**src/rtl/reel_sprite_reader.sv**
```systemverilog
// One slot-machine reel: spin/stop state machine and scroll offset, sprite ROM
// addressing for a 128x128 window, and a 3-stage pixel pipeline into the VGA stream.
module reel_sprite_reader #(
  parameter int          REEL_X   = 256,
  parameter int          REEL_Y   = 176,
  parameter logic [23:0] BG_COLOR = 24'h000000
) (
  input  logic        clk,
  input  logic        rst,
  input  logic        frame_tick,
  input  logic [9:0]  pix_x,
  input  logic [9:0]  pix_y,
  input  logic        pix_valid,
  input  logic        spin_start,
  input  logic        stop_req,
  input  logic [3:0]  speed,
  output logic [16:0] rom_addr,
  input  logic [23:0] rom_pixel,
  output logic [23:0] pix_out,
  output logic        pix_out_valid,
  output logic        spinning,
  output logic [2:0]  result_symbol,
  output logic        result_valid
);

  typedef enum logic [1:0] {IDLE, SPIN, STOPPING, STOPPED} state_t;

  state_t      state, state_next;
  logic [9:0]  scroll, scroll_next;
  logic [3:0]  s_eff;
  logic [7:0]  low_sum;

  assign s_eff   = (speed == 4'd0) ? 4'd1 : speed;
  // At most 127 + 15, so bit 7 alone says "crosses the next symbol boundary".
  assign low_sum = {1'b0, scroll[6:0]} + {4'b0, s_eff};

  always_comb begin
    state_next  = state;
    scroll_next = scroll;
    case (state)
      IDLE: begin
        if (spin_start) state_next = SPIN;
      end
      SPIN: begin
        if (frame_tick) scroll_next = scroll + {6'b0, s_eff};
        if (stop_req)   state_next  = STOPPING;
      end
      STOPPING: begin
        if (frame_tick) begin
          if (scroll[6:0] == 7'd0) begin
            state_next = STOPPED;
          end else if (low_sum[7]) begin
            scroll_next = {scroll[9:7] + 3'd1, 7'b0};
            state_next  = STOPPED;
          end else begin
            scroll_next = scroll + {6'b0, s_eff};
          end
        end
      end
      STOPPED: begin
        if (spin_start) state_next = SPIN;
      end
      default: state_next = IDLE;
    endcase
  end

  always_ff @(posedge clk) begin
    if (rst) begin
      state         <= IDLE;
      scroll        <= 10'd0;
      result_symbol <= 3'd0;
    end else begin
      state  <= state_next;
      scroll <= scroll_next;
      if (state != STOPPED && state_next == STOPPED)
        result_symbol <= scroll_next[9:7];
    end
  end

  assign spinning     = (state == SPIN) || (state == STOPPING);
  assign result_valid = (state == STOPPED);

  // Window test: a column left of the window wraps the 11-bit difference
  // to a large value, so a single "< 128" covers both bounds.
  logic [10:0] xr, yr;
  logic        in_win;
  logic [9:0]  row;

  assign xr     = {1'b0, pix_x} - 11'(REEL_X);
  assign yr     = {1'b0, pix_y} - 11'(REEL_Y);
  assign in_win = pix_valid && (xr < 11'd128) && (yr < 11'd128);
  assign row    = scroll + yr[9:0];

  logic win1, win2, vld1, vld2;

  always_ff @(posedge clk) begin
    if (rst) begin
      rom_addr      <= 17'd0;
      win1          <= 1'b0;
      win2          <= 1'b0;
      vld1          <= 1'b0;
      vld2          <= 1'b0;
      pix_out       <= 24'd0;
      pix_out_valid <= 1'b0;
    end else begin
      if (in_win) rom_addr <= {row, xr[6:0]};
      win1          <= in_win;
      vld1          <= pix_valid;
      win2          <= win1;
      vld2          <= vld1;
      pix_out       <= vld2 ? (win2 ? rom_pixel : BG_COLOR) : 24'd0;
      pix_out_valid <= vld2;
    end
  end

endmodule
```
**config.mk**
```make
export PLATFORM = asap7
export DESIGN_NAME = reel_sprite_reader
export DESIGN_NICKNAME = d
export VERILOG_FILES = /design/src/rtl/reel_sprite_reader.sv
export SDC_FILE = /design/constraint.sdc
export NUM_CORES = 1
export LEC_CHECK = 0
export BUFFER_PORTS_ARGS = -buffer_cell BUFx2_ASAP7_75t_R
export CORE_MARGIN = 1.5
export CORE_UTILIZATION = 40
export CORNER = TC
export CTS_CLUSTER_DIAMETER = 40
export DETAILED_ROUTE_END_ITERATION = 10
export GPL_TIMING_DRIVEN = 1
export PLACE_DENSITY_LB_ADDON = 0.05
export RECOVER_POWER = 25
export SYNTH_ARGS = -nofsm -noshare
export SYNTH_HDL_FRONTEND = slang
export SYNTH_SLANG_ARGS = --single-unit
export TNS_END_PERCENT = 5
```
**constraint.sdc**
```tcl
# times in ps, capacitances in fF
create_clock -name clk -period 530 [get_ports clk]
set_input_delay 0 -clock clk [delete_from_list [all_inputs] [get_ports clk]]
set_output_delay 0 -clock clk [all_outputs]
set_load 2 [all_outputs]
```
* Word level (Yosys, flattened, before mapping)
Cells that the tools add are included.
Word-level totals: register bits after elaboration 61, memory bits (read-only) 0, memories 0, input port bits 54, logic and storage cells 52, bits in writable memories 0, latch bits 0
Operators by class: add/sub/neg operators 6, bitwise operators 2, $mul 0, equal/unequal tests 8, multiplexer cells 12, reduce and logical (&&, ||, !) cells 11, divide/modulo/power cells 0, order comparisons 2, shifts and indexed selects 0
Operators with widths (count):
- 10-bit two-way mux | 4
- 11-bit by 8-bit < comparator with 1-bit output, second input constant | 2
- 10-bit case mux with 2 select lines | 1
- 10-bit by 8-bit subtractor with 11-bit output, second input constant | 1
- 10-bit by 9-bit subtractor with 11-bit output, second input constant | 1
- 10-bit adder | 1
- 10-bit by 4-bit adder with 10-bit output | 1
- 2-bit two-way mux | 5
- 7-bit by 4-bit adder with 8-bit output | 1
- 2-bit != test, second input constant | 4
- 7-bit zero test | 1
- 2-bit equality test, second input constant | 3
- 2-bit case mux with 3 select lines | 1
- 4-bit zero test | 1
- 4-bit two-way mux | 1
- 4-bit AND reduction | 1
- 3-bit by 1-bit adder with 3-bit output, second input constant | 1
- 1-bit logical AND | 3
- 3-bit OR reduction | 1
- 2-bit by 1-bit equality test with 1-bit output, second input constant | 1
- 2-bit zero test | 1
- 1-bit NOT | 2
- 2-bit nonzero test | 1
- 2-bit OR reduction | 1
- 1-bit logical OR | 1

* Logic depth before layout (Yosys ltp)
Gate-level depths: netlist (run 1).
word-level depth 9, depth in mapped cells 12, mapped depth without buffers 12

* Least setup slack after synthesis (run 1)
OpenSTA, ideal clock, no wires.
kind register to register, from register scroll[0], to register rom_addr[16], setup slack 87.7 ps, required time 508.5 ps, setup time 21.5 ps, stages on the path, launching flop included 13, arrival time 420.8 ps, clock period less this slack 442.3 ps, path through DFFHQNx1 INVx1 AND2x2 FAx1 MAJx2 MAJx2 FAx1 INVx1 MAJx2 MAJx2 MAJx2 OR5x1 NAND3x1
On the way: longest elaborated chain between the ends 1
Ends and longest elaborated chain:
- start, declared | RTL line 29 | logic [9:0] scroll, scroll_next;
- start signal, assigned | RTL line 74 | scroll <= scroll_next;
- 10-bit adder | RTL line 92 | assign row = scroll + yr[9:0];
- end signal, assigned | RTL line 106 | if (in_win) rom_addr <= {row, xr[6:0]};
- end, declared | RTL line 17 | output logic [16:0] rom_addr,
No other way between the ends. A chain may end at the register's enable or synchronous reset.

* Final worst setup path (run 1)
Same ends and word-level chain as after synthesis.

==> metrics.cfg, run 1 <==
[run_status]
outcome = finished, final reports clean

[power_and_ir_drop]
leakage_nw = 61.1
vdd.ir_drop.worst_uv = 2120
power.density_mw_per_mm2 = 4490
p_total_uw = 285

[cells_and_area]
diodes = 0
seq_area_sq_um = 17.8
multi_input_area_sq_um = 21.4
post-route-util_pct = 59.6
fin_area_sq_um = 63.4
drive_gt1_share_pct = 57.6
fillers = 585
area_growth_pct = 46.2
layout.nets = 627

[routing]
wl_um = 1040
wire_per_inst_um = 1.61
drt_iter0_drc = 96
via_per_inst = 5.74
dr.pass1.iters = 3
vias = 3728
ant_nets = 0
drc = 0

[critical_path]
cp-endpoint = rom_addr[16]$_SDFFE_PP0P_
regToRegSetupSlack_ps = 68
rr_endpoint = rom_addr[16]$_SDFFE_PP0P_
crit_start = scroll[0]$_SDFFE_PP0P_
critPathArrivalTime_ps = 509
worst_setup_path_end_kind = flip-flop
cp_data_required_time_ps = 577
startpoint_type = flip-flop
r2r_cells = 12
path_max_fanout = 6
r2r-start = scroll[0]$_SDFFE_PP0P_
crit_type = flip-flop to flip-flop

[sta]
setup_viol = 0
tightest_slew_ps = 214
rsz0062_at_grt = false
period_share_pct = 87.1
hold_slack_ps = 4.45
finalMaxSlewViolations = 0
min_period_ps = 462
finClkSkew_ps = 5.54
finalHoldViolCount = 0
finalSetupTns_ps = 0
fmax_mhz = 2170
slew_headroom_pct = 33.2

[global_routing]
grt_pass1_vias = 3589
grt_overflow = 0
grt_max_degree = 33
grt_use_total_pct = 6.89
grt_pass1_wl_um = 1620

[clock_tree]
clock-sinks = 61
htree_levels = 3
cts.clk_slew.worst_paths_ps = 33
cts_tree = done
cts_setup_buffers = 0
cts.path.max_buffers = 2
cts_resized = 0
root_buffer = BUFx2
worstSkewPairLatency_ps = 62
cts_hold_buf = 103
cts_made_buffers = 9

[die]
core_area_sq_um = 106
num_io_pins = 101
die_x_um = 13.4
die_y_um = 13.4
rows = 38
die_area_sq_um = 180
start_util_pct = 40.8

[placed_design]
gp_congestion = 0.519
io_buffers = 100
place_area_sq_um = 51.8
hpwl_um = 697

[synth]
synth_comb_area_leader = simple AND/OR/NAND/NOR gates
synthAdderAreaFrac_pct = 5.08
synthXorXnorAreaFrac_pct = 8.20
synth-simple-area-share_pct = 18.6
syn_inst = 333
ys_seq_elements = 61
yosys_most_used_dff = DFFHQNx1
ys_async_sr_fraction_pct = 0
synth_fp_nets = 392
yosys_warnings = 1
ys_types = 35
synth_area_per_cell_sq_um = 0.130
synth_compound_area_share_pct = 17.6
syn-cell-area_sq_um = 43.4
seq_area_frac_synth_pct = 41.0

[hold_path]
hold_path_class = primary input to flip-flop

[flow_run]
maxCapViolCount = 0

==> state kept, by name (all words and copies together), names as in the netlist <==
register and count:
win2 1, result_symbol 3, scroll 10, rom_addr 17, vld2 1, pix_out_valid 1, pix_out 24, win1 1
state 2, vld1 1
==> cell type report <==
class | instances | share of cell area, %
inverters | 68 | 4.69
flip-flops and latches | 61 | 28.1
multi-input cells | 189 | 33.8
clock buffers | 14 | 2.23
well taps | 76 | 3.50
repair buffers | 239 | 27.5
clock inverters | 2 | 0.230
==> report_power, final <==
part | internal (mW) | leakage (nW) | switching, mW
sequential | 0.137 | 13.4 | 0.00171
clock | 0.0457 | 1.82 | 0.0499
combinational | 0.0278 | 45.9 | 0.0221
total | 0.211 | 61.1 | 0.0738
==> cell usage after synthesis (3+ instances only) <==
library cell / instances / share of area (%)
XNOR2x2: 14 / 5.2
AOI211x1: 3 / 1.2
DFFHQNx1: 61 / 41
INVx1: 68 / 6.9
OR4x1: 4 / 0.94
OAI21x1: 3 / 0.81
OR3x1: 8 / 1.6
FAx1: 5 / 2.4
OA21x2: 7 / 1.6
AO21x1: 25 / 5.0
AND3x1: 32 / 6.5
BUFx2: 12 / 2.0
NOR2x1: 9 / 1.8
OA211x2: 18 / 4.8
MAJx2: 9 / 2.7
NAND2x1: 8 / 1.6
AOI21x1: 3 / 0.81
AO221x1: 3 / 1.0
XOR2x2: 6 / 2.2
AND2x2: 14 / 2.8
AND4x1: 3 / 0.71
==> worst max-delay path: stages (launching register included) <==
cell and delay [ps]:
DFFHQNx1 72, INVx1 34, AND2x2 29, FAx1 28, MAJx2 38, MAJx2 29, FAx1 34, INVx1 20
MAJx2 33, MAJx2 31, MAJx2 31, OR5x1 51, NAND3x1 18
==> layer usage <==
metal | share of wire, % | track usage [%] | routed length [um]
M4 | 6.9 | 2.27 | 72
M6 | 0 | 0 | 0
M7 | 0 | 0 | 0
M5 | 6.4 | 3.33 | 67
M3 | 48 | 13.8 | 501
M2 | 39 | 14.3 | 402
==> per-stage QoR <==
step | setup slack (ps) | std cells
detailed placement | 71.5 | 495
global placement | 77.2 | 495
floorplan | 87.7 | 333
CTS | 68.2 | 614
global route | 52.2 | 649
finish | 68.4 | 649
==> worst min-delay path by stage <==
stage	cells past startpoint	slack, ps	from	end
after floorplan	1	3	rom_pixel[0]	pix_out[0]$_SDFF_PP0_
after global placement	2	20	rom_pixel[4]	pix_out[4]$_SDFF_PP0_
after detailed placement	2	20	rom_pixel[10]	pix_out[10]$_SDFF_PP0_
after CTS	2	-37	pix_x[3]	rom_addr[3]$_SDFFE_PP0P_
after global routing	5	0.7	speed[1]	scroll[1]$_SDFFE_PP0P_
final	5	4	rst	result_symbol[1]$_SDFFE_PP0P_
==> cell usage in the layout, fill, tap and decap left out, types with 4 or more instances in the layout <==
| cell type | n |
|---|---|
| AND3x1 | 32 |
| NAND2x1 | 8 |
| DFFHQNx1 | 61 |
| XOR2x2 | 6 |
| INVx1 | 68 |
| BUFx2 | 249 |
| OA21x2 | 7 |
| OR3x1 | 8 |
| MAJx2 | 9 |
| AND2x2 | 14 |
| OA211x2 | 18 |
| FAx1 | 5 |
| NOR2x1 | 9 |
| XNOR2x2 | 14 |
| OR4x1 | 4 |
| AO21x1 | 25 |
==> cell families (layout without fill, tap and decap cells) <==
| family | after synthesis | count (layout) |
|---|---|---|
| compound gates | 68 | 68 |
| xor+xnor | 22 | 22 |
| fa+ha+maj | 14 | 14 |
| buf+inv | 83 | 323 |
| flops | 61 | 61 |
| simple gates | 85 | 85 |
(Power assumes the default switching activity.)
==> inputs of run 2 (changes only) <==
--- a/config.mk
+++ b/config.mk
@@ -6,6 +6,7 @@
 export NUM_CORES = 1
 export LEC_CHECK = 0
 export BUFFER_PORTS_ARGS = -buffer_cell BUFx2_ASAP7_75t_R
+export CORE_ASPECT_RATIO = 1.75
 export CORE_MARGIN = 1.5
 export CORE_UTILIZATION = 40
 export CORNER = TC
==> run 2 against run 1 <==
Net effect:
- largest cell class unchanged
- via count down 0.43%
- combinational power down 2%
- routed wire length up 4.2%
==> metrics.cfg, run 2 (synthesis gave the netlist of run 1 again) <==
[power_and_ir_drop]
p_total_uw = 303
vdd.ir_drop.worst_uv = 1590
power.density_mw_per_mm2 = 4760
leakage_nw = 60.9

[global_routing]
grt_pass1_vias = 3675
grt_pass1_wl_um = 1700
grt_use_total_pct = 7.23
grt_overflow = 0
grt_max_degree = 33

[cells_and_area]
layout.nets = 614
largest_reg_flops = 24
diodes = 0
final_common_cell = BUFx2
reg_top3 = pix_out (24), rom_addr (17), scroll (10)
area_growth_pct = 46.6
final-instance-count-excl-fill = 660
regMostFlops = pix_out
fillers = 577
post-route-util_pct = 60.1
drive_gt1_share_pct = 56.6
final_cell_mix = BUFx2, INVx1, DFFHQNx1, AND3x1, AO21x1

[clock_tree]
cts_tree = done
worstSkewPairLatency_ps = 62
htree_levels = 3
cts.path.max_buffers = 2
root_buffer = BUFx4
cts.clk_slew.worst_paths_ps = 24
cts_made_buffers = 9
cts_setup_buffers = 0
clock-sinks = 61
cts_resized = 0

[sta]
min_period_ps = 460
finalHoldViolCount = 0
fmax_mhz = 2170
finalMaxSlewViolations = 0
period_share_pct = 86.8
setup_viol = 0
finClkSkew_ps = 3.84
slew_headroom_pct = 33.5
setup_ws_ps = 70.2
tightest_slew_ps = 213
rsz0062_at_grt = false
finalSetupTns_ps = 0

[critical_path]
startpoint_type = flip-flop
path_buf_inv = 2
worst_setup_path_end_kind = flip-flop
cp_common_cell = MAJx2
crit_chain = INVx1 -> AND2x2 -> FAx1 -> MAJx2 -> MAJx2 -> FAx1 -> INVx1 -> MAJx2 -> MAJx2 -> MAJx2 -> OR5x1 -> NAND3x1
cpPeakStageDelay_ps = 70
critPathArrivalTime_ps = 508
path_max_fanout = 6
cp.depth = 12
cpMaxStageDelayCell = DFFHQNx1
cp_data_required_time_ps = 578
crit_type = flip-flop to flip-flop
r2r_cells = 12
cp_top_family = adder cells

[placed_design]
post-place-ws_ps = 72.0
io_buffers = 100
gp_congestion = 0.556
hpwl_um = 763
placed_cells = 519

[routing]
dr.pass1.iters = 4
vias = 3712
drc = 0
via_per_inst = 5.62
wl_um = 1090
drt_iter0_drc = 73
ant_nets = 0
wire_per_inst_um = 1.65

[run_status]
outcome = finished, final reports clean

[die]
num_io_pins = 101
core_area_sq_um = 106
die_x_um = 10.9
start_util_pct = 41.0
die_area_sq_um = 182
rows = 50
die_y_um = 16.8

[flow_run]
maxCapViolCount = 0

[hold_path]
holdPathStages = 5
hold_path_class = primary input to flip-flop

[run 2: changes by cell type in the layout (fill, tap and decap cells not counted), sizes merged]
cell,before,now
BUF,253,237
INV,70,73
[run 2: routing by layer]
metal,track usage (%),share of wire (%),wire [um],vias to the layer above
M1,-,-,-,1526
M4,1.59,5.7,62,69
M6,0,0,0,0
M5,4.15,6.8,74,0
M2,12.3,32,344,1946
M3,16.8,56,604,171
M7,0,0,0,-
[run 2: final cells by class]
| cell class | count | area, sq um | share of cell area (%) |
|---|---|---|---|
| Inverter | 68 | 2.97 | 4.68 |
| Tap cell | 100 | 2.92 | 4.59 |
| Timing Repair Buffer | 226 | 16.5 | 25.9 |
| Clock buffer | 11 | 1.47 | 2.32 |
| Sequential cell | 61 | 17.8 | 28.0 |
| Multi-Input combinational cell | 189 | 21.4 | 33.7 |
| Clock inverter | 5 | 0.481 | 0.757 |
[run 2: final timing paths]
| check | startpoint | end | slack (ps) |
|---|---|---|---|
| hold / removal | rom_pixel[2] | pix_out[2]$_SDFF_PP0_ | 1 |
| hold reg to reg | vld1$_SDFF_PP0_ | vld2$_SDFF_PP0_ | 45 |
| setup / recovery | scroll[0]$_SDFFE_PP0P_ | rom_addr[16]$_SDFFE_PP0P_ | 70 |
| setup reg to reg | scroll[0]$_SDFFE_PP0P_ | rom_addr[16]$_SDFFE_PP0P_ | 70 |
[run 2: through the flow]
step / cell area, sq um / hold slack (ps)
floorplan: 43.4 / 2.57
global placement: 52.5 / 19.8
detailed placement: 52.5 / 19.9
CTS: 62.3 / -1.22
global route: 63.6 / -0.191
finish: 63.6 / 1.19
[run 2: report_power, final]
| group | switching, mW | internal [mW] |
|---|---|---|
| Sequential | 0.00168 | 0.137 |
| Clock | 0.0569 | 0.0579 |
| Combinational | 0.0222 | 0.0266 |
| Total | 0.0808 | 0.222 |
[run 2: timing repair]
action	4_1_cts	5_1_grt
hold buffers	108	17
setup endpoints to repair	0	0
endpoints found under the hold margin	43	17
[run 2: tightest hold or removal path, stage by stage]
cell and delay, ps:
BUFx2 15, BUFx2 17, BUFx2 17, AND3x1 14, BUFx2 17
==> inputs of run 3 (changes only) <==
--- a/config.mk
+++ b/config.mk
@@ -6,9 +6,11 @@
 export NUM_CORES = 1
 export LEC_CHECK = 0
 export BUFFER_PORTS_ARGS = -buffer_cell BUFx2_ASAP7_75t_R
+export CELL_PAD_IN_SITES_DETAIL_PLACEMENT = 1
+export CELL_PAD_IN_SITES_GLOBAL_PLACEMENT = 2
 export CORE_ASPECT_RATIO = 1.75
 export CORE_MARGIN = 1.5
-export CORE_UTILIZATION = 40
+export CORE_UTILIZATION = 33
 export CORNER = TC
 export CTS_CLUSTER_DIAMETER = 40
 export DETAILED_ROUTE_END_ITERATION = 10
==> constraint.sdc (replaced) <==
# times in ps, capacitances in fF
create_clock -name clk -period 490 [get_ports clk]
set_input_delay 0 -clock clk [delete_from_list [all_inputs] [get_ports clk]]
set_output_delay 0 -clock clk [all_outputs]
set_load 2 [all_outputs]
==> run 3 against run 2 <==
Net effect:
- via count up 0.48%
- clock power rose by 20%
- combinational power grew 9.4%
- critical path type unchanged
- critical endpoint unchanged
==> metrics.cfg, run 3 (synthesis gave the netlist of run 1 again) <==
[routing]
wire_per_inst_um = 1.85
drt_iter0_drc = 65
wl_m3_um = 686
dr.pass1.iters = 4
wl_um = 1240
vias = 3730
ant_nets = 0
via_per_inst = 5.56
wl_m4_um = 50
wl_m2_um = 423
drc = 0

[global_routing]
grt_max_degree = 33
grt_pass1_wl_um = 1860
grt_use_total_pct = 7.04
grt_overflow = 0
grt_pass1_vias = 3788

[die]
start_util_pct = 33.8
rows = 55
core_area_sq_um = 128
num_io_pins = 101
die_y_um = 18.2
die_x_um = 11.7
die_area_sq_um = 212

[sta]
finalMaxSlewViolations = 0
min_period_ps = 445
finalSetupTns_ps = 0
finClkSkew_ps = 3.93
slew_headroom_pct = 33.6
period_share_pct = 90.9
finalHoldViolCount = 0
setup_viol = 0
rsz0062_at_grt = false
tightest_slew_ps = 213
fmax_mhz = 2250

[cells_and_area]
diodes = 0
final_cell_mix = BUFx2, INVx1, DFFHQNx1, AND3x1, AO21x1
fin_area_sq_um = 64.3
regMostFlops = pix_out
layout.nets = 615
area_growth_pct = 48.4
largest_reg_flops = 24
final_common_cell = BUFx2
fillers = 959
reg_top3 = pix_out (24), rom_addr (17), scroll (10)
drive_gt1_share_pct = 56.7

[critical_path]
cp_top_family = adder cells
r2r-start = scroll[1]$_SDFFE_PP0P_
worst_setup_path_end_kind = flip-flop
cp_data_required_time_ps = 539
cpMaxStageDelayCell = DFFHQNx1
crit_start = scroll[1]$_SDFFE_PP0P_
critPathArrivalTime_ps = 494
crit_type = flip-flop to flip-flop
path_max_fanout = 5
r2r_cells = 11
cpPeakStageDelay_ps = 65
cp_common_cell = MAJx2
path_buf_inv = 2
startpoint_type = flip-flop
rr_endpoint = rom_addr[16]$_SDFFE_PP0P_
crit_chain = INVx1 -> FAx1 -> MAJx2 -> MAJx2 -> FAx1 -> INVx1 -> MAJx2 -> MAJx2 -> MAJx2 -> OR5x1 -> NAND3x1
regToRegSetupSlack_ps = 45

[placed_design]
place_area_sq_um = 52.9
hpwl_um = 835
io_buffers = 100
gp_congestion = 0.519

[power_and_ir_drop]
vdd.ir_drop.worst_uv = 2020
pwr-share-clk_pct = 40.4
p_sw_uw = 89.3
seqPwrFrac_pct = 44.0
p_comb_share_pct = 15.6
internal_power_uw = 253
power.density_mw_per_mm2 = 5310
leakage_nw = 61.5
switching_share_pct = 26.1

[clock_tree]
cts_setup_buffers = 0
worstSkewPairLatency_ps = 63
cts.path.max_buffers = 2
root_buffer = BUFx4
htree_levels = 3
cts_made_buffers = 9
clock-sinks = 61
cts.clk_slew.worst_paths_ps = 25
cts_tree = done

[hold_path]
holdPathEnd = pix_out[10]$_SDFF_PP0_
hold_path_class = primary input to flip-flop
hold_start = rom_pixel[10]
holdPathStages = 5

[flow_run]
maxCapViolCount = 0

[run_status]
outcome = finished, final reports clean

## run 3: final cells by class
cell class,count,area (sq um),share of cell area (%)
Clock buffer,12,1.76,2.74
Tap cell,110,3.21,4.99
Timing Repair Buffer,227,16.6,25.8
Sequential cell,61,17.8,27.6
Multi-Input combinational cell,189,21.4,33.3
Inverter,68,2.97,4.62
Clock inverter,4,0.598,0.929
## run 3: metal layers
| metal | GRT usage [%] | share of wire (%) |
|---|---|---|
| M7 | 0 | 0 |
| M6 | 0 | 0 |
| M5 | 3.04 | 6.4 |
| M4 | 1.70 | 4.0 |
| M3 | 16.6 | 55 |
| M2 | 12.5 | 34 |
## run 3: worst reg2reg max path: stages, from the launching register on
cell and delay, ps:
DFFHQNx1 65, INVx1 38, FAx1 43, MAJx2 38
MAJx2 29, FAx1 35, INVx1 20, MAJx2 33
MAJx2 31, MAJx2 31, OR5x1 51, NAND3x1 18
## run 3: timing repair
item / in CTS / in global routing
hold buffers: 111 / 14
gates resized for setup: 0 / 0
endpoints found under the hold margin: 43 / 14
## run 3: worst max-delay path by stage
stage / cells past startpoint / to / slack, ps
5_1_grt: 11 / rom_addr[16]$_SDFFE_PP0P_ / 32
3_3_place_gp: 11 / rom_addr[16]$_SDFFE_PP0P_ / 50
6_report: 11 / rom_addr[16]$_SDFFE_PP0P_ / 45
4_1_cts: 11 / rom_addr[16]$_SDFFE_PP0P_ / 44
2_1_floorplan: 12 / rom_addr[16]$_SDFFE_PP0P_ / 48
3_5_place_dp: 11 / rom_addr[16]$_SDFFE_PP0P_ / 46
## run 3: power groups by stage
stage / logic (mW) / registers, mW / clock network (mW)
CTS: 0.0516 / 0.151 / 0.140
floorplan: 0.0287 / 0.156 / 0
detailed placement: 0.0403 / 0.157 / 0
finish: 0.0534 / 0.151 / 0.138
global route: 0.0562 / 0.151 / 0.145
global placement: 0.0402 / 0.157 / 0
## run 3: through the flow
| step | std cells | hold slack [ps] | setup slack (ps) | total power [mW] | util, % |
|---|---|---|---|---|---|
| final | 671 | 2.51 | 44.7 | 0.342 | 50.1 |
| after global placement | 530 | 19.8 | 49.5 | 0.197 | 41.2 |
| after detailed placement | 530 | 20.0 | 45.6 | 0.197 | 41.2 |
| after global routing | 671 | 0.138 | 32.3 | 0.351 | 50.1 |
| after CTS | 657 | -1.85 | 44.3 | 0.342 | 49.4 |
| after floorplan | 333 | 2.57 | 47.7 | 0.185 | - |
